This run uses the ASAP7 PDK with modified .lib files. The gates' delay, capacitance and power values were changed, so the results differ from those of the original ASAP7. The other PDK files (.lef, .gds, wire RC) are unchanged.

===== src/rtl/ccu_clkreq_pkg.sv =====
// Shared types and default widths for the CCU clock-request controller.
// Optional ack timeout is enabled by defining CCU_CLKREQ_ACK_TIMEOUT_EN.
package ccu_clkreq_pkg;

    localparam int DEF_NUM_SLICES = 7;
    localparam int DEF_HYST_W     = 8;
    localparam int DEF_TMO_W      = 10;

    typedef enum logic [2:0] {
        OFF,
        REQ,
        ON,
        IDLE,
        DROP
    } ccu_clkreq_state_e;

endpackage


===== src/rtl/ccu_clkreq_slice.sv =====
// One slice: ack synchronizer, four-phase clkreq FSM, idle hysteresis and
// optional ack timeout (CCU_CLKREQ_ACK_TIMEOUT_EN).
module ccu_clkreq_slice
    import ccu_clkreq_pkg::*;
#(
    parameter int HYST_W = DEF_HYST_W,
    parameter int TMO_W  = DEF_TMO_W
) (
    input  logic              clk,
    input  logic              reset,
    input  logic              busy,
    input  logic [HYST_W-1:0] idle_hyst,
    input  logic [TMO_W-1:0]  ack_tmo,
    input  logic              clkack,
    output logic              clkreq,
    output logic              clk_en,
    output logic              ack_err
);

    ccu_clkreq_state_e state_q, state_d;
    logic [HYST_W-1:0] hyst_q, hyst_d;
    logic ack_m_q, ack_s_q;
    logic clkreq_q, clkreq_d;
    logic clk_en_q, clk_en_d;

    always_ff @(posedge clk) begin
        if (reset) begin
            state_q  <= OFF;
            hyst_q   <= '0;
            ack_m_q  <= 1'b0;
            ack_s_q  <= 1'b0;
            clkreq_q <= 1'b0;
            clk_en_q <= 1'b0;
        end else begin
            state_q  <= state_d;
            hyst_q   <= hyst_d;
            ack_m_q  <= clkack;
            ack_s_q  <= ack_m_q;
            clkreq_q <= clkreq_d;
            clk_en_q <= clk_en_d;
        end
    end

    always_comb begin
        state_d = state_q;
        hyst_d  = hyst_q;
        unique case (state_q)
            OFF: begin
                if (busy) state_d = REQ;
            end
            REQ: begin
                if (ack_s_q) state_d = ON;
            end
            ON: begin
                if (!busy) begin
                    if (idle_hyst == '0) begin
                        state_d = DROP;
                    end else begin
                        state_d = IDLE;
                        hyst_d  = idle_hyst;
                    end
                end
            end
            IDLE: begin
                // busy wins over a same-cycle expiry
                if (busy) begin
                    state_d = ON;
                end else begin
                    if (hyst_q <= HYST_W'(1)) state_d = DROP;
                    if (hyst_q != '0) hyst_d = hyst_q - HYST_W'(1);
                end
            end
            DROP: begin
                if (!ack_s_q) state_d = OFF;
            end
            default: state_d = OFF;
        endcase
        clkreq_d = state_d inside {REQ, ON, IDLE};
        clk_en_d = state_d inside {ON, IDLE};
    end

    assign clkreq = clkreq_q;
    assign clk_en = clk_en_q;

`ifdef CCU_CLKREQ_ACK_TIMEOUT_EN
    logic [TMO_W-1:0] tmo_q, tmo_d;
    logic err_q, err_d;
    logic enter_wait;

    assign enter_wait = (state_d == REQ  && state_q != REQ) ||
                        (state_d == DROP && state_q != DROP);

    always_comb begin
        tmo_d = tmo_q;
        err_d = err_q;
        if (enter_wait) begin
            tmo_d = ack_tmo;
        end else if ((state_q == REQ || state_q == DROP) &&
                     tmo_q != '0) begin
            tmo_d = tmo_q - TMO_W'(1);
            if (tmo_q == TMO_W'(1)) err_d = 1'b1;
        end
    end

    always_ff @(posedge clk) begin
        if (reset) begin
            tmo_q <= '0;
            err_q <= 1'b0;
        end else begin
            tmo_q <= tmo_d;
            err_q <= err_d;
        end
    end

    assign ack_err = err_q;
`else
    logic unused_ack_tmo;
    assign unused_ack_tmo = ^ack_tmo;
    assign ack_err = 1'b0;
`endif

endmodule


===== src/rtl/ccu_clkreq_ctrl.sv =====
// Per-slice clkreq/clkack controller array toward the CCU.
// CCU_CLKREQ_ACK_TIMEOUT_EN enables the sticky ack timeout flags.
module ccu_clkreq_ctrl
    import ccu_clkreq_pkg::*;
#(
    parameter int NUM_SLICES = DEF_NUM_SLICES,
    parameter int HYST_W     = DEF_HYST_W,
    parameter int TMO_W      = DEF_TMO_W
) (
    input  logic                  clk,
    input  logic                  reset,
    input  logic [NUM_SLICES-1:0] busy,
    input  logic [HYST_W-1:0]     idle_hyst,
    input  logic [TMO_W-1:0]      ack_tmo,
    input  logic [NUM_SLICES-1:0] clkack,
    output logic [NUM_SLICES-1:0] clkreq,
    output logic [NUM_SLICES-1:0] clk_en,
    output logic [NUM_SLICES-1:0] ack_err
);

    for (genvar i = 0; i < NUM_SLICES; i++) begin : g_slice
        ccu_clkreq_slice #(
            .HYST_W (HYST_W),
            .TMO_W  (TMO_W)
        ) u_slice (
            .clk       (clk),
            .reset     (reset),
            .busy      (busy[i]),
            .idle_hyst (idle_hyst),
            .ack_tmo   (ack_tmo),
            .clkack    (clkack[i]),
            .clkreq    (clkreq[i]),
            .clk_en    (clk_en[i]),
            .ack_err   (ack_err[i])
        );
    end

endmodule


===== config.mk =====
export PLATFORM = asap7
export DESIGN_NAME = ccu_clkreq_ctrl
export DESIGN_NICKNAME = d
export VERILOG_FILES = /design/src/rtl/ccu_clkreq_pkg.sv /design/src/rtl/ccu_clkreq_slice.sv /design/src/rtl/ccu_clkreq_ctrl.sv
export SDC_FILE = /design/constraint.sdc
export NUM_CORES = 1
export LEC_CHECK = 0
export ABC_CLOCK_PERIOD_IN_PS = 387
export BUFFER_PORTS_ARGS = -buffer_cell BUFx2_ASAP7_75t_R
export CORE_MARGIN = 1
export CORE_UTILIZATION = 60
export CORNER = TC
export CTS_CLUSTER_SIZE = 14
export DETAILED_ROUTE_END_ITERATION = 10
export PLACE_DENSITY = 0.82
export SYNTH_ARGS = -nofsm -noshare
export SYNTH_HDL_FRONTEND = slang
export SYNTH_SLANG_ARGS = --single-unit
export TC_NLDM_LIB_FILES = /design/modified/asap7sc7p5t_AO_RVT_TT_nldm_211120.lib /design/modified/asap7sc7p5t_INVBUF_RVT_TT_nldm_220122.lib /design/modified/asap7sc7p5t_OA_RVT_TT_nldm_211120.lib /design/modified/asap7sc7p5t_SIMPLE_RVT_TT_nldm_211120.lib /design/modified/asap7sc7p5t_SEQ_RVT_TT_nldm_220123.lib

===== constraint.sdc =====
# times in ps, capacitances in fF
create_clock -name clk -period 387 [get_ports clk]
set_input_delay 38.7 -clock clk [delete_from_list [all_inputs] [get_ports clk]]
set_output_delay 38.7 -clock clk [all_outputs]
set_load 1 [all_outputs]

===== asap7_excerpts/config.mk =====
# From asap7/config.mk (excerpt)
# A value set with ?= is a default, which the design's own settings replace.
export DONT_USE_CELLS          = *x1p*_ASAP7* *xp*_ASAP7*
export DONT_USE_CELLS          += SDF* ICG*
export MIN_ROUTING_LAYER       ?= M2
export MIN_CLK_ROUTING_LAYER   ?= M4
export MAX_ROUTING_LAYER       ?= M7

===== asap7_excerpts/tech.lef =====
# From asap7/lef/asap7_tech_1x_201209.lef (excerpt)
LAYER M1
  TYPE ROUTING ;
  DIRECTION VERTICAL ;
  PITCH 0.036 ;
  WIDTH 0.018 ;
END M1
LAYER M2
  TYPE ROUTING ;
  DIRECTION HORIZONTAL ;
  WIDTH 0.018 ;
  PITCH 0.045 0.036 ;
END M2
LAYER M3
  TYPE ROUTING ;
  DIRECTION VERTICAL ;
  PITCH 0.036 ;
  WIDTH 0.018 ;
END M3
LAYER M4
  TYPE ROUTING ;
  DIRECTION HORIZONTAL ;
  PITCH 0.048 ;
  WIDTH 0.024 ;
END M4
LAYER M5
  TYPE ROUTING ;
  DIRECTION VERTICAL ;
  PITCH 0.048 ;
  WIDTH 0.024 ;
END M5
LAYER M6
  TYPE ROUTING ;
  DIRECTION HORIZONTAL ;
  PITCH 0.064 ;
  WIDTH 0.032 ;
END M6
LAYER M7
  TYPE ROUTING ;
  DIRECTION VERTICAL ;
  PITCH 0.064 ;
  WIDTH 0.032 ;
  TYPE ROUTING ;
  DIRECTION VERTICAL ;
END M7
# From asap7/lef/asap7sc7p5t_28_R_1x_220121a.lef (excerpt)
SITE asap7sc7p5t
  CLASS CORE ;
  SIZE 0.054 BY 0.270 ;
END asap7sc7p5t

===== asap7_excerpts/setRC.tcl =====
# From asap7/setRC.tcl (excerpt)
# kohm/um and fF/um, for estimates until the routed wires are extracted.
set_layer_rc -layer M2 -resistance 4.62311E-02 -capacitance 1.84542E-01
set_layer_rc -layer M3 -resistance 3.63251E-02 -capacitance 1.53955E-01
set_layer_rc -layer M4 -resistance 2.03083E-02 -capacitance 1.89434E-01
set_layer_rc -layer M5 -resistance 1.93005E-02 -capacitance 1.71593E-01
set_layer_rc -layer M6 -resistance 1.18619E-02 -capacitance 1.76146E-01
set_layer_rc -layer M7 -resistance 1.25311E-02 -capacitance 1.47030E-01
set_wire_rc -signal -resistance 3.23151E-02 -capacitance 1.73323E-01
set_wire_rc -clock -resistance 5.13971E-02 -capacitance 1.44549E-01

===== asap7_excerpts/modified/cells.lib =====
/* modified .lib (not the original values) */
/* Excerpt of the modified library that the flow read. Cells: for some kinds of gate, the type with
   the most instances after synthesis of the first run. Some cells of the worst setup path after
   synthesis of the first run are included. Delay tables are given for some arcs of that path, cut
   to the rows and columns near its slews and loads. Of an arc's conditions, only those that set its
   delay on the path are kept. The other tables are samples, cut to their first index points. All
   files have the units and conditions of the first. Everything else is left out. */
/* /design/modified/asap7sc7p5t_AO_RVT_TT_nldm_211120.lib (modified) */
library (asap7sc7p5t_AO_RVT_TT_nldm_211120) {
  delay_model : table_lookup;
  capacitive_load_unit (1,ff);
  leakage_power_unit : "1pW";
  time_unit : "1ps";
  voltage_unit : "1V";
  nom_voltage : 0.7;
  lu_table_template (delay_template_7x7_x1) {
    variable_1 : input_net_transition;
    variable_2 : total_output_net_capacitance;
  }
  power_lut_template (power_template_7x7_x1) {
    variable_1 : input_transition_time;
    variable_2 : total_output_net_capacitance;
  }
  cell (AO21x1_ASAP7_75t_R) {
    area : 0.08748;
    leakage_power () {
      value : 101.92;
    }
    pin (Y) {
      direction : output;
      function : "(A1 * A2) + (B)";
      internal_power () {
        related_pin : "B";
        when : "(!A1 * !A2)";
        rise_power (power_template_7x7_x1) {
          index_1 ("5, 10, 20");
          index_2 ("0.72, 1.44");
          values ( \
            "0.156662, 0.162945", \
            "0.150214, 0.156142", \
            "0.143896, 0.148893" \
          );
        }
      }
    }
    pin (A1) {
      direction : input;
      capacitance : 0.706152;
    }
    pin (A2) {
      direction : input;
      capacitance : 0.723925;
    }
    pin (B) {
      direction : input;
      capacitance : 0.724836;
    }
  }
  cell (AO32x1_ASAP7_75t_R) {
    area : 0.11664;
    pin (Y) {
      direction : output;
      function : "(A1 * A2 * A3) + (B1 * B2)";
      timing () {
        related_pin : "B2";
        timing_sense : positive_unate;
        timing_type : combinational;
        when : "(A1 * A2 * !A3 * B1)";
        cell_fall (delay_template_7x7_x1) {
          index_1 ("10, 20, 40");
          index_2 ("2.88, 5.76");
          values ( \
            "32.6192, 41.0119", \
            "35.2088, 43.605", \
            "40.7143, 49.1139" \
          );
        }
      }
    }
    pin (A1) {
      direction : input;
      capacitance : 0.638047;
    }
    pin (A2) {
      direction : input;
      capacitance : 0.529427;
    }
    pin (A3) {
      direction : input;
      capacitance : 0.590965;
    }
    pin (B1) {
      direction : input;
      capacitance : 0.562675;
    }
    pin (B2) {
      direction : input;
      capacitance : 0.509439;
    }
  }
}
/* /design/modified/asap7sc7p5t_INVBUF_RVT_TT_nldm_220122.lib (modified) */
library (asap7sc7p5t_INVBUF_RVT_TT_nldm_211120) {
  lu_table_template (delay_template_7x7_x1) {
    variable_1 : input_net_transition;
    variable_2 : total_output_net_capacitance;
  }
  cell (BUFx2_ASAP7_75t_R) {
    area : 0.0729;
    leakage_power () {
      value : 143.247;
    }
    pin (Y) {
      direction : output;
      function : "A";
    }
    pin (A) {
      direction : input;
      capacitance : 0.625106;
    }
  }
  cell (BUFx6f_ASAP7_75t_R) {
    area : 0.1458;
    pin (Y) {
      direction : output;
      function : "A";
      timing () {
        related_pin : "A";
        timing_sense : positive_unate;
        timing_type : combinational;
        cell_fall (delay_template_7x7_x1) {
          index_1 ("5, 10, 20, 40");
          index_2 ("2.88, 5.76");
          values ( \
            "17.5999, 20.0958", \
            "19.6312, 22.1292", \
            "23.599, 26.0616", \
            "30.2738, 32.8586" \
          );
        }
      }
    }
    pin (A) {
      direction : input;
      capacitance : 1.40736;
    }
  }
  cell (INVx1_ASAP7_75t_R) {
    area : 0.04374;
    leakage_power () {
      value : 58.8326;
    }
    pin (Y) {
      direction : output;
      function : "!A";
      timing () {
        related_pin : "A";
        timing_sense : negative_unate;
        timing_type : combinational;
        cell_rise (delay_template_7x7_x1) {
          index_1 ("5, 10");
          index_2 ("0.72, 1.44");
          values ( \
            "7.45972, 10.6286", \
            "9.39531, 12.5452" \
          );
        }
      }
    }
    pin (A) {
      direction : input;
      capacitance : 0.564134;
    }
  }
}
/* /design/modified/asap7sc7p5t_OA_RVT_TT_nldm_211120.lib (modified) */
library (asap7sc7p5t_OA_RVT_TT_nldm_211120) {
  lu_table_template (delay_template_7x7_x1) {
    variable_1 : input_net_transition;
    variable_2 : total_output_net_capacitance;
  }
  cell (OAI21x1_ASAP7_75t_R) {
    area : 0.11664;
    leakage_power () {
      value : 140.085;
    }
    pin (Y) {
      direction : output;
      function : "(!A1 * !A2) + (!B)";
      timing () {
        related_pin : "A1";
        timing_sense : negative_unate;
        timing_type : combinational;
        cell_rise (delay_template_7x7_x1) {
          index_1 ("5, 10, 20");
          index_2 ("0.72, 1.44, 2.88");
          values ( \
            "14.9808, 19.113, 27.3139", \
            "17.1805, 21.3542, 29.6068", \
            "21.743, 26.1334, 34.4147" \
          );
        }
      }
    }
    pin (A1) {
      direction : input;
      capacitance : 1.04566;
    }
    pin (A2) {
      direction : input;
      capacitance : 0.895347;
    }
    pin (B) {
      direction : input;
      capacitance : 1.17565;
    }
  }
}
/* /design/modified/asap7sc7p5t_SIMPLE_RVT_TT_nldm_211120.lib (modified) */
library (asap7sc7p5t_SIMPLE_RVT_TT_nldm_211120) {
  lu_table_template (delay_template_7x7_x1) {
    variable_1 : input_net_transition;
    variable_2 : total_output_net_capacitance;
  }
  power_lut_template (power_template_7x7_x1) {
    variable_1 : input_transition_time;
    variable_2 : total_output_net_capacitance;
  }
  cell (AND2x2_ASAP7_75t_R) {
    area : 0.08748;
    leakage_power () {
      value : 148.288;
    }
    pin (Y) {
      direction : output;
      function : "(A * B)";
      timing () {
        related_pin : "A";
        timing_sense : positive_unate;
        timing_type : combinational;
        cell_rise (delay_template_7x7_x1) {
          index_1 ("5, 10");
          index_2 ("1.44, 2.88, 5.76");
          values ( \
            "24.7232, 29.2821, 37.2029", \
            "26.2643, 30.8095, 38.7608" \
          );
        }
      }
    }
    pin (A) {
      direction : input;
      capacitance : 0.512326;
    }
    pin (B) {
      direction : input;
      capacitance : 0.557901;
    }
  }
  cell (NAND2x1_ASAP7_75t_R) {
    area : 0.08748;
    leakage_power () {
      value : 71.1637;
    }
    pin (Y) {
      direction : output;
      function : "(!A) + (!B)";
    }
    pin (A) {
      direction : input;
      capacitance : 1.00008;
    }
    pin (B) {
      direction : input;
      capacitance : 1.00023;
    }
  }
  cell (NAND3x1_ASAP7_75t_R) {
    area : 0.16038;
    pin (Y) {
      direction : output;
      function : "(!A) + (!B) + (!C)";
      timing () {
        related_pin : "B";
        timing_sense : negative_unate;
        timing_type : combinational;
        cell_rise (delay_template_7x7_x1) {
          index_1 ("20, 40, 80");
          index_2 ("0.72, 1.44");
          values ( \
            "21.2249, 24.9224", \
            "28.5618, 33.2429", \
            "39.2639, 45.4445" \
          );
        }
      }
    }
    pin (A) {
      direction : input;
      capacitance : 1.30652;
    }
    pin (B) {
      direction : input;
      capacitance : 1.27293;
    }
    pin (C) {
      direction : input;
      capacitance : 1.22008;
    }
  }
  cell (NOR2x1_ASAP7_75t_R) {
    area : 0.08748;
    leakage_power () {
      value : 64.8296;
    }
    pin (Y) {
      direction : output;
      function : "(!A * !B)";
      timing () {
        related_pin : "A";
        timing_sense : negative_unate;
        timing_type : combinational;
        cell_rise (delay_template_7x7_x1) {
          index_1 ("5, 10, 20");
          index_2 ("0.72, 1.44, 2.88");
          values ( \
            "14.9088, 19.4157, 28.2944", \
            "17.3242, 21.8666, 30.7915", \
            "21.159, 26.2137, 35.1864" \
          );
        }
      }
      internal_power () {
        related_pin : "B";
        rise_power (power_template_7x7_x1) {
          index_1 ("5, 10");
          index_2 ("0.72, 1.44, 2.88");
          values ( \
            "0.378614, 0.386035, 0.391367", \
            "0.366611, 0.378028, 0.381196" \
          );
        }
      }
    }
    pin (A) {
      direction : input;
      capacitance : 0.951292;
    }
    pin (B) {
      direction : input;
      capacitance : 0.966321;
    }
  }
  cell (OR3x1_ASAP7_75t_R) {
    area : 0.08748;
    leakage_power () {
      value : 75.0777;
    }
    pin (Y) {
      direction : output;
      function : "(A) + (B) + (C)";
    }
    pin (A) {
      direction : input;
      capacitance : 0.579679;
    }
    pin (B) {
      direction : input;
      capacitance : 0.542001;
    }
    pin (C) {
      direction : input;
      capacitance : 0.542281;
    }
  }
  cell (OR4x1_ASAP7_75t_R) {
    area : 0.10206;
    pin (Y) {
      direction : output;
      function : "(A) + (B) + (C) + (D)";
      timing () {
        related_pin : "D";
        timing_sense : positive_unate;
        timing_type : combinational;
        cell_fall (delay_template_7x7_x1) {
          index_1 ("10, 20");
          index_2 ("1.44, 2.88");
          values ( \
            "55.5179, 64.2931", \
            "58.0254, 66.7996" \
          );
        }
      }
    }
    pin (A) {
      direction : input;
      capacitance : 0.584252;
    }
    pin (B) {
      direction : input;
      capacitance : 0.540818;
    }
    pin (C) {
      direction : input;
      capacitance : 0.536821;
    }
    pin (D) {
      direction : input;
      capacitance : 0.555887;
    }
  }
  cell (TIELOx1_ASAP7_75t_R) {
    area : 0.04374;
    leakage_power () {
      value : 1.58937;
    }
    pin (L) {
      direction : output;
      function : "0";
    }
  }
  cell (XNOR2x2_ASAP7_75t_R) {
    area : 0.16038;
    leakage_power () {
      value : 290.941;
    }
    pin (Y) {
      direction : output;
      function : "(A * B) + (!A * !B)";
      timing () {
        related_pin : "A";
        timing_sense : positive_unate;
        timing_type : combinational;
        when : "B";
        cell_rise (delay_template_7x7_x1) {
          index_1 ("5, 10, 20");
          index_2 ("1.44, 2.88");
          values ( \
            "31.7286, 37.0833", \
            "33.4015, 38.7555", \
            "36.6589, 41.9951" \
          );
        }
      }
    }
    pin (A) {
      direction : input;
      capacitance : 1.08937;
    }
    pin (B) {
      direction : input;
      capacitance : 1.05319;
    }
  }
}
/* /design/modified/asap7sc7p5t_SEQ_RVT_TT_nldm_220123.lib (modified) */
library (asap7sc7p5t_SEQ_RVT_TT_nldm_220123) {
  lu_table_template (delay_template_7x7) {
    variable_1 : input_net_transition;
    variable_2 : total_output_net_capacitance;
  }
  power_lut_template (passive_power_template_7x1) {
    variable_1 : input_transition_time;
  }
  cell (DFFHQNx1_ASAP7_75t_R) {
    area : 0.2916;
    leakage_power () {
      value : 167.708;
    }
    pin (QN) {
      direction : output;
      function : "IQN";
      timing () {
        related_pin : "CLK";
        timing_sense : non_unate;
        timing_type : rising_edge;
        cell_rise (delay_template_7x7) {
          index_1 ("5, 10, 20");
          index_2 ("0.72, 1.44");
          values ( \
            "62.3578, 68.8388", \
            "64.653, 71.1413", \
            "68.9866, 75.4767" \
          );
        }
      }
    }
    pin (CLK) {
      direction : input;
      capacitance : 0.469989;
      internal_power () {
        when : "(!D * !QN)";
        fall_power (passive_power_template_7x1) {
          index_1 ("5, 10");
          values ( \
            "0.849279, 0.844199" \
          );
        }
      }
    }
    pin (D) {
      direction : input;
      capacitance : 0.553234;
    }
    ff (IQN,IQNN) {
      clocked_on : "CLK";
      next_state : "!D";
    }
  }
}

Results with the modified .lib:
-- Cells and area after synthesis of the first run, for the excerpt's cell types
- instances and area (cell ; number ; total area (µm²)):
    DFFHQNx1 ; 98 ; 28.577
    AO21x1 ; 70 ; 6.124
    BUFx2 ; 67 ; 4.884
    INVx1 ; 65 ; 2.843
    NOR2x1 ; 56 ; 4.899
    AND2x2 ; 51 ; 4.461
    AO32x1 ; 39 ; 4.549
    NAND2x1 ; 29 ; 2.537
    OR3x1 ; 29 ; 2.537
    OAI21x1 ; 24 ; 2.799
    OR4x1 ; 11 ; 1.123
    NAND3x1 ; 7 ; 1.123
    BUFx6f ; 3 ; 0.437
    XNOR2x2 ; 1 ; 0.160
    TIELOx1 ; 1 ; 0.044
    types not in the excerpt (20) ; 175 ; 20.222
    total ; 726 ; 87.320

-- Cell delays on the worst setup path before layout of the first run
Ideal clock, no wire load.
- path type: input to register
- input arrival: 38.7 ps
- arcs (cell ; pins ; transitions ; slew at the input (ps) ; fanout ; load (fF) ; arc delay (ps) ; output arrival (ps)):
    BUFx6f ; A->Y ; fall->fall ; 0.0 ; 8 ; 5.69 ; 18.0 ; 56.7
    OR4x1 ; D->Y ; fall->fall ; 12.4 ; 2 ; 1.47 ; 56.3 ; 113.0
    OR2x2 ; B->Y ; fall->fall ; 25.9 ; 1 ; 1.41 ; 38.5 ; 151.6
    BUFx6f ; A->Y ; fall->fall ; 15.1 ; 6 ; 4.30 ; 22.9 ; 174.5
    BUFx3 ; A->Y ; fall->fall ; 10.7 ; 10 ; 10.26 ; 33.1 ; 207.5
    AO32x1 ; B2->Y ; fall->fall ; 30.2 ; 4 ; 3.65 ; 40.3 ; 247.8
    BUFx3 ; A->Y ; fall->fall ; 25.4 ; 10 ; 9.31 ; 37.5 ; 285.3
    NAND3x1 ; B->Y ; fall->rise ; 28.2 ; 1 ; 0.59 ; 23.5 ; 308.8
    AO32x1 ; A3->Y ; rise->rise ; 23.5 ; 1 ; 0.55 ; 21.1 ; 329.9
- arrival: 329.9 ps
- required time: 360.3 ps
- slack: 30.4 ps

Results with the modified .lib:
==> results_dict.tcl, run 1 <==
set metrics [dict create \
    hold_viol_final 0 \
    clock_power_share_pct 30.2 \
    hpwl_um 1230 \
    slew_violations 0 \
    place.gp.congestion 0.590 \
    drive_above_1_share_pct 27.7 \
    seq_power_share_pct 56.6 \
    antenna_left 0 \
    min_from "busy[5]" \
    post_drt_wl_per_cell_um 2.05 \
    grt_pass1_vias 6480 \
    rows 44 \
    portBuffers 37 \
    via_per_inst 8.01 \
    cts_hold_buffers 16 \
    num_vias 6864 \
    finalSetupTns_ps 0 \
    cts_setup_buffers 0 \
    root_buffer "BUFx4" \
    worstReg2RegStart "g_slice[0].u_slice.hyst_q[2]" \
    num_io_pins 55 \
    internal-power_mw 0.657 \
    cp_cell_sequence "AND3x1 > AND4x1 > AND3x1 > NOR2x1 > AO32x1" \
    crit_start "g_slice[0].u_slice.hyst_q[2]" \
    syn_area_um2 87.3 \
    end_kind "flop" \
    die_area_um2 198 \
    syn_inst 726 \
    area_growth_pct 7.96 \
    post-route-period-util_pct 93.7 \
    overflow 0 \
    post-route-min-period_ps 363 \
    grt_pass1_wl_um 2880 \
    ys_seq_area_share_pct 32.7 \
    fill_cells 743 \
    core_area_um2 142 \
    grt_max_degree 71 \
    synth-main-ff-cell "DFFHQNx1" \
    drc 0 \
    relSlewSlack_pct 44.0 \
    antenna_cells 0 \
    power_density_nw_per_um2 8730 \
    post_cts_resize_count 0 \
    ir_worst_vdd_mv 3.00 \
    nNetsFinal 798 \
    synth_seq_cells 98 \
    die_h_um 14.1 \
    crit_arrival_ps 437 \
    die_w_um 14.1 \
    crit_slowest_cell "DFFHQNx1" \
    p_comb_share_pct 13.2 \
    worstSetupPathType "reg -> reg" \
    multi_input_area_um2 50.1 \
    p_sw_share_pct 20.2 \
    grt.total_usage_pct 11.1 \
    clk_pin_slew_ps 34 \
    cts_max_level 3 \
    cap_violations 0 \
    cts_max_path_buffers 2 \
    async_reset_ff_share_pct 0 \
    numClockSinks 98 \
    drtPass1Iterations 4 \
    skew_ps 5.75 \
    crit_fanout 8 \
    outcome "complete, no violations" \
    cts_tree "done" \
    start_util_pct 61.3 \
    insertion_delay_ps 77 \
    clock.fmax_ghz 2.76 \
    routed_wl_um 1750 \
    hp-class "in -> reg" \
    cp.required_ps 462 \
    worst_slack_ps 24.4 \
    yosysUniqueCellTypes 35 \
    rsz0062_at_grt "no" \
    drtIter0Drc 283 \
    slowest_delay_ps 94 \
    seq_area_um2 28.6 \
    syn_avg_cell_area_um2 0.120 \
    p_switching_mw 0.166 \
    tightest_slew_ps 179 \
    setup_viol 0 \
    crit_path_start_kind "flop" \
    synth.yosys.warnings 1 \
    pre_cts_ws_ps 9.48 \
    cts_made_buffers 9 \
    crit_top_cell "AND3x1" \
    leakage_nw 80.9 \
]
==> placed cells by master, fill, tap and decap left out, types with 12 or more instances in the layout <==
master and instances:
AO32x1 39, AO21x1 70, AOI21x1 24, AND4x1 22, BUFx3 43, INVx1 64
OA21x2 13, NAND2x1 29, NOR2x1 56, OAI21x1 24, OR3x1 29, BUFx2 52
OA211x2 21, AND3x1 43, DFFHQNx1 98, AOI221x1 12, AND2x2 51
==> layer usage <==
metal | routed length [um] | share of wire (%) | GRT usage, %
M7 | 0 | 0 | 0
M6 | 0 | 0 | 0
M5 | 44 | 2.5 | 3.06
M4 | 194 | 11 | 2.00
M3 | 923 | 53 | 24.2
M2 | 592 | 34 | 24.3
==> per-stage QoR <==
stage               area, um^2  instances  total power, mW  hold WS, ps  utilization (%)
floorplan                 87.6        732            0.575         46.1                -
global placement          90.9        825            0.589         65.2             63.9
detailed placement        90.9        825            0.590         65.3             63.9
CTS                       94.3        857            0.824         6.44             66.2
global route              94.3        857            0.838         4.49             66.2
finish                    94.3        857            0.823         8.23             66.2
==> cells by family after synthesis <==
family	count (synthesis)	synth area share (%)
and+or+nand+nor	260	27.4
AOI/OAI and AO/OA	226	29.8
buffers and inverters	140	9.85
DFF	98	32.7
xor gates and xnor gates	1	0.184
other	1	0.0501
==> cell usage after synthesis, types with 5 or more instances <==
master / count / area [um^2]
AND2x2: 51 / 4.46
AND3x1: 43 / 3.76
AND4x1: 22 / 2.25
AND5x1: 5 / 0.583
AO21x1: 70 / 6.12
AO22x1: 5 / 0.656
AO32x1: 39 / 4.55
AOI21x1: 24 / 2.80
AOI221x1: 12 / 2.45
BUFx2: 67 / 4.88
BUFx3: 5 / 0.437
DFFHQNx1: 98 / 28.6
INVx1: 65 / 2.84
NAND2x1: 29 / 2.54
NAND3x1: 7 / 1.12
NOR2x1: 56 / 4.90
OA211x2: 21 / 2.45
OA21x2: 13 / 1.33
OAI21x1: 24 / 2.80
OR2x2: 6 / 0.525
OR3x1: 29 / 2.54
OR4x1: 11 / 1.12
==> power groups by stage <==
stage | Clock (mW) | Combinational, mW | Sequential [mW]
final | 0.248 | 0.109 | 0.466
after detailed placement | 0 | 0.104 | 0.486
after global placement | 0 | 0.103 | 0.486
after CTS | 0.249 | 0.108 | 0.466
after global routing | 0.258 | 0.113 | 0.467
after floorplan | 0 | 0.0894 | 0.485
==> worst max-delay path: cells and delay by family (launching register included) <==
family / cells / cell delay [ps]
AND/OR/NAND/NOR: 4 / 229
flip-flops: 1 / 94
AO/OA/AOI/OAI: 1 / 36
==> flip-flops by register name, indices dropped and copies added, names as in the netlist <==
name and cells:
g_slice.u_slice.state_q 19, g_slice.u_slice.hyst_q 56, g_slice.u_slice.clk_en 2, g_slice.u_slice.clkreq 7, g_slice.u_slice.ack_m_q 7, g_slice.u_slice.ack_s_q 7
==> path summary, 6_finish.rpt <==
check	to	slack [ps]	depth (start not counted)
setup / recovery	g_slice[0].u_slice.hyst_q[4]	24	5
setup reg to reg	g_slice[0].u_slice.hyst_q[4]	24	5
hold reg to reg	g_slice[4].u_slice.ack_s_q	72	1
hold / removal	g_slice[5].u_slice.state_q[0]	8	4
==> layout make-up <==
cell class	count	area share, %
timing repair buffer	96	8.17
tap	88	2.72
clock buffer	12	1.93
tie	7	0.325
sequential	98	30.3
clock inverter	4	0.371
multi-input combinational	487	53.1
inverter	65	3.03
Note: power is estimated with default switching activity, not from simulation.
==> run 2: changes to the inputs <==
--- a/config.mk
+++ b/config.mk
@@ -13,7 +13,10 @@
 export CTS_CLUSTER_SIZE = 14
 export DETAILED_ROUTE_END_ITERATION = 10
 export PLACE_DENSITY = 0.82
+export SETUP_SLACK_MARGIN = 40.0
 export SYNTH_ARGS = -nofsm -noshare
 export SYNTH_HDL_FRONTEND = slang
+export SYNTH_HIERARCHICAL = 1
+export SYNTH_MINIMUM_KEEP_SIZE = 0
 export SYNTH_SLANG_ARGS = --single-unit
 export TC_NLDM_LIB_FILES = /design/modified/asap7sc7p5t_AO_RVT_TT_nldm_211120.lib /design/modified/asap7sc7p5t_INVBUF_RVT_TT_nldm_220122.lib /design/modified/asap7sc7p5t_OA_RVT_TT_nldm_211120.lib /design/modified/asap7sc7p5t_SIMPLE_RVT_TT_nldm_211120.lib /design/modified/asap7sc7p5t_SEQ_RVT_TT_nldm_220123.lib
Results with the modified .lib:
==> results_dict.tcl, run 2 <==
set metrics [dict create \
    outcome "complete, no violations" \
    ir_worst_vdd_mv 2.57 \
    finalSetupTns_ps 0 \
    fin_cells 915 \
    insertion_delay_ps 78 \
    post-route-util_pct 70.0 \
    crit_fanout 7 \
    syn_inst 709 \
    core_area_um2 142 \
    start_util_pct 60.8 \
    yosysUniqueCellTypes 31 \
    root_buffer "BUFx4" \
    synth.yosys.warnings 39 \
    synth_most_common_cell "INVx1" \
    num_io_pins 55 \
    cts_made_buffers 9 \
    crit_path_start_kind "flop" \
    relSlewSlack_pct 61.6 \
    drive_above_1_share_pct 31.0 \
    place.gp.congestion 0.556 \
    post-route-min-period_ps 342 \
    grt.total_usage_pct 11.4 \
    cts_max_level 3 \
    cts_tree "done" \
    die_h_um 14.0 \
    final_common_cell "INVx1" \
    min_from "busy[5]" \
    cp.required_ps 454 \
    synth_area_leaders "DFFHQNx1, AO21x1, INVx1" \
    grt_pass1_vias 6561 \
    synth.net_count 743 \
    overflow 0 \
    portBuffers 37 \
    yosys-top-cells-count "INVx1, DFFHQNx1, AO21x1, NOR2x1, AND4x1" \
    skew_ps 5.53 \
    crit_start "g_slice[1].u_slice/hyst_q[4]" \
    largest_reg_flops 56 \
    ys_seq_area_share_pct 33.0 \
    worstReg2RegStart "g_slice[1].u_slice/hyst_q[4]" \
    worstSetupPathType "reg -> reg" \
    clk_pin_slew_ps 33 \
    top_regs "g_slice.u_slice/hyst_q (56), g_slice.u_slice/state_q (14)" \
    antenna_cells 0 \
    cts_max_path_buffers 2 \
    rsz0062_at_grt "yes" \
    hp-class "in -> reg" \
    leakage_nw 87.4 \
    grt_pass1_wl_um 2970 \
    via_per_inst 7.93 \
    cap_violations 0 \
    setup_viol 0 \
    numClockSinks 98 \
    clock.fmax_ghz 2.92 \
    power_density_nw_per_um2 8180 \
    nNetsFinal 856 \
    syn_area_um2 86.6 \
    rows 44 \
    grt_max_degree 27 \
    yosys.area.top_type "DFFHQNx1" \
    tightest_slew_ps 123 \
    timing.hold.ws_ps 2.43 \
    drtIter0Drc 267 \
    synth_seq_cells 98 \
    post-route-period-util_pct 88.5 \
    drtPass1Iterations 3 \
    post_drt_wl_per_cell_um 1.99 \
    regMostFlops "g_slice.u_slice/hyst_q" \
    hpwl_um 1280 \
    hold_viol_final 0 \
    drc 0 \
    yosysTopAreaCellShare_pct 33.0 \
    end_kind "flop" \
    routed_wl_um 1820 \
    final_cell_mix "INVx1, DFFHQNx1, AO21x1" \
    place_inst 855 \
    area_growth_pct 15.0 \
    async_reset_ff_share_pct 0 \
    antenna_left 0 \
    die_w_um 14.0 \
    num_vias 7260 \
    syn_avg_cell_area_um2 0.122 \
    die_area_um2 196 \
    fill_cells 683 \
    synth-main-ff-cell "DFFHQNx1" \
    crit_arrival_ps 409 \
    slew_violations 0 \
]
==> run 2: what timing repair did <==
action,in CTS,in global routing
hold buffers,15,8
setup buffers,12,8
pin swaps,5,0
endpoints found under the hold margin,11,12
cloned,1,0
gates resized for setup,0,4
endpoints found under the setup margin,17,9
==> run 2: final timing paths <==
kind,end,slack (ps),cells past startpoint
worst max-delay path,g_slice[1].u_slice/hyst_q[4],45,6
worst max register to register,g_slice[1].u_slice/hyst_q[4],45,6
worst min register to register,g_slice[3].u_slice/ack_s_q,71,1
worst min-delay path,g_slice[5].u_slice/state_q[0],2,3
==> run 2: kinds of logic after synthesis <==
kind of cell | after synthesis | synth area share, %
simple gates | 237 | 27.2
compound gates | 223 | 29.9
other cells | 7 | 0.353
flops | 98 | 33.0
buf+inv | 144 | 9.56
==> run 2: critical path, cell delays in order, from the launching register on <==
cell and delay (ps):
DFFHQNx1 90, AND5x2 63, AND3x2 46, AOI221x1 42, BUFx6f 43, OAI21x1 18, AO32x1 27
==> run 2: through the flow <==
| stage | setup slack, ps | area [um^2] | power (mW) |
|---|---|---|---|
| 6_report | 44.6 | 99.7 | 0.815 |
| 5_1_grt | 35.7 | 99.7 | 0.831 |
| 4_1_cts | 41.3 | 98.3 | 0.812 |
| 3_5_place_dp | 9.13 | 93.6 | 0.614 |
| 3_3_place_gp | 10.2 | 93.6 | 0.612 |
| 2_1_floorplan | 42.3 | 86.6 | 0.581 |
==> run 2: report_power, final <==
part | internal [mW] | switching [mW]
logic | 0.0734 | 0.0641
registers | 0.459 | 0.00659
clock network | 0.103 | 0.108
total | 0.636 | 0.179
==> run 2: layout make-up <==
cell class | count | area (um^2) | area share, %
Inverter | 109 | 4.80 | 4.81
Sequential cell | 98 | 28.6 | 28.7
Clock inverter | 5 | 0.889 | 0.892
Tap cell | 88 | 2.57 | 2.57
Tie cell | 7 | 0.306 | 0.307
Timing Repair Buffer | 136 | 11.5 | 11.6
Clock buffer | 11 | 1.33 | 1.33
Multi-Input combinational cell | 461 | 49.7 | 49.8
==> run 2: layer usage <==
metal | GRT usage [%] | routed length [um]
M5 | 3.65 | 56
M7 | 0 | 0
M2 | 25.1 | 633
M6 | 0 | 0
M4 | 1.99 | 175
M3 | 24.3 | 954
==> run 3: changes to the inputs <==
--- a/config.mk
+++ b/config.mk
@@ -6,13 +6,13 @@
 export NUM_CORES = 1
 export LEC_CHECK = 0
 export ABC_CLOCK_PERIOD_IN_PS = 387
-export BUFFER_PORTS_ARGS = -buffer_cell BUFx2_ASAP7_75t_R
 export CORE_MARGIN = 1
-export CORE_UTILIZATION = 60
+export CORE_UTILIZATION = 61
 export CORNER = TC
 export CTS_CLUSTER_SIZE = 14
 export DETAILED_ROUTE_END_ITERATION = 10
-export PLACE_DENSITY = 0.82
+export DONT_BUFFER_PORTS = 1
+export PLACE_DENSITY = 0.79
 export SETUP_SLACK_MARGIN = 40.0
 export SYNTH_ARGS = -nofsm -noshare
 export SYNTH_HDL_FRONTEND = slang
Results with the modified .lib:
==> results_dict.tcl, run 3 (synthesis results as in run 2) <==
set metrics [dict create \
    crit_start "g_slice[0].u_slice/state_q[0]" \
    p_switching_mw 0.169 \
    end_kind "flop" \
    worstSetupPathType "reg -> reg" \
    setup_viol 0 \
    worst_slack_ps 38.5 \
    cap_violations 0 \
    rsz0062_at_grt "yes" \
    crit_arrival_ps 427 \
    hpwl_um 1150 \
    clk_pin_slew_ps 33 \
    num_vias 7151 \
    cts_tree "done" \
    final_common_cell "INVx1" \
    drtIter0Drc 192 \
    post-route-period-util_pct 90.1 \
    rows 43 \
    clock_power_share_pct 25.6 \
    largest_reg_flops 56 \
    cp.required_ps 465 \
    routed_wl_um 1890 \
    worstReg2RegStart "g_slice[0].u_slice/state_q[0]" \
    final_cell_mix "INVx1, DFFHQNx1, AO21x1" \
    grt.total_usage_pct 11.7 \
    die_w_um 13.9 \
    drive_above_1_share_pct 28.6 \
    antenna_left 0 \
    slew_violations 0 \
    core_area_um2 138 \
    finalSetupTns_ps 0 \
    leakage_nw 84.7 \
    num_io_pins 55 \
    cts_max_path_buffers 2 \
    area_growth_pct 11.8 \
    tightest_slew_ps 154 \
    rr_worst_depth 5 \
    numClockSinks 98 \
    p_sw_share_pct 21.2 \
    power_density_nw_per_um2 8230 \
    cts_max_level 3 \
    pre_cts_ws_ps 4.87 \
    drc 0 \
    hold_viol_final 0 \
    crit_path_start_kind "flop" \
    grt_pass1_wl_um 2970 \
    power_mw 0.797 \
    post-route-min-period_ps 349 \
    reg2reg_setup_slack_ps 38 \
    start_util_pct 62.8 \
    top_regs "g_slice.u_slice/hyst_q (56), g_slice.u_slice/state_q (14)" \
    internal-power_mw 0.628 \
    grt_pass1_vias 6437 \
    skew_ps 5.58 \
    insertion_delay_ps 78 \
    hp-class "in -> reg" \
    via_per_inst 8.05 \
    outcome "complete, no violations" \
    clock.fmax_ghz 2.87 \
    root_buffer "BUFx4" \
    post_drt_wl_per_cell_um 2.12 \
    cts_made_buffers 9 \
    p_comb_share_pct 15.9 \
    crit_path_end "g_slice[0].u_slice/hyst_q[1]" \
    nNetsFinal 831 \
    die_h_um 13.9 \
    grt_max_degree 74 \
    drtPass1Iterations 4 \
    overflow 0 \
    relSlewSlack_pct 51.9 \
    crit_fanout 8 \
    r2r-end "g_slice[0].u_slice/hyst_q[1]" \
    antenna_cells 0 \
    seq_power_share_pct 58.5 \
    timing.hold.ws_ps 3.57 \
    portBuffers 0 \
    die_area_um2 194 \
    regMostFlops "g_slice.u_slice/hyst_q" \
    place.gp.congestion 0.574 \
    ir_worst_vdd_mv 3.91 \
]
-- run 3: changes by cell type in the layout (fill, tap and decap cells not counted), sizes merged --
cell,delta
INV,+2
CKINVDC,-2
BUF,-24
OA211,-1
-- run 3: critical path, stage by stage, from the launching register on --
cell and delay (ps):
DFFHQNx1 92, INVx2 23, OR3x1 50, OA211x2 84
OA211x2 76, AO21x2 23
-- run 3: power groups by stage --
stage	registers [mW]	logic (mW)	clock network (mW)
final	0.466	0.127	0.204
after global routing	0.467	0.132	0.213
after CTS	0.466	0.125	0.205
after detailed placement	0.486	0.100	0
after global placement	0.486	0.0988	0
after floorplan	0.489	0.0923	0
-- run 3: layout make-up --
class	instances	area (um^2)
clock inverter	5	0.394
multi-input combinational	460	49.5
sequential	98	28.6
timing repair buffer	112	9.49
tie	7	0.306
inverter	109	4.78
tap	86	2.51
fill	697	41.1
clock buffer	11	1.33
-- run 3: how the worst min path moves through the flow --
stage / startpoint / endpoint / slack (ps) / depth (start not counted)
global route: idle_hyst[6] / g_slice[3].u_slice/hyst_q[6] / 2 / 3
finish: reset / g_slice[1].u_slice/clkreq / 4 / 2
detailed placement: reset / g_slice[1].u_slice/state_q[0] / 39 / 1
floorplan: clkack[0] / g_slice[0].u_slice/ack_m_q / 46 / 1
global placement: reset / g_slice[4].u_slice/state_q[0] / 40 / 1
CTS: idle_hyst[0] / g_slice[0].u_slice/hyst_q[0] / 4 / 3
-- run 3: layer usage --
layer | up-vias | GRT usage [%] | wire length [um] | share of wire (%)
M1 | 2764 | - | - | -
M2 | 3773 | 25.6 | 611 | 32
M3 | 559 | 24.7 | 955 | 51
M4 | 55 | 3.86 | 268 | 14
M5 | 0 | 2.76 | 50 | 2.7
M6 | 0 | 0 | 0 | 0
M7 | - | 0 | 0 | 0
-- run 3: what timing repair did --
item                                   CTS  global route
endpoints found under the hold margin   93             0
setup buffers                           12             9
pin swaps                                7             5
cloned                                   0             0
setup endpoints to repair               19            10
hold buffers                            44             0
-- run 3: metrics by stage --
step	instances	cell area, um^2	util (%)
floorplan	709	86.6	-
global placement	807	89.9	65.2
detailed placement	807	89.9	65.2
CTS	879	96.1	69.7
global route	888	96.9	70.2
finish	888	96.9	70.2
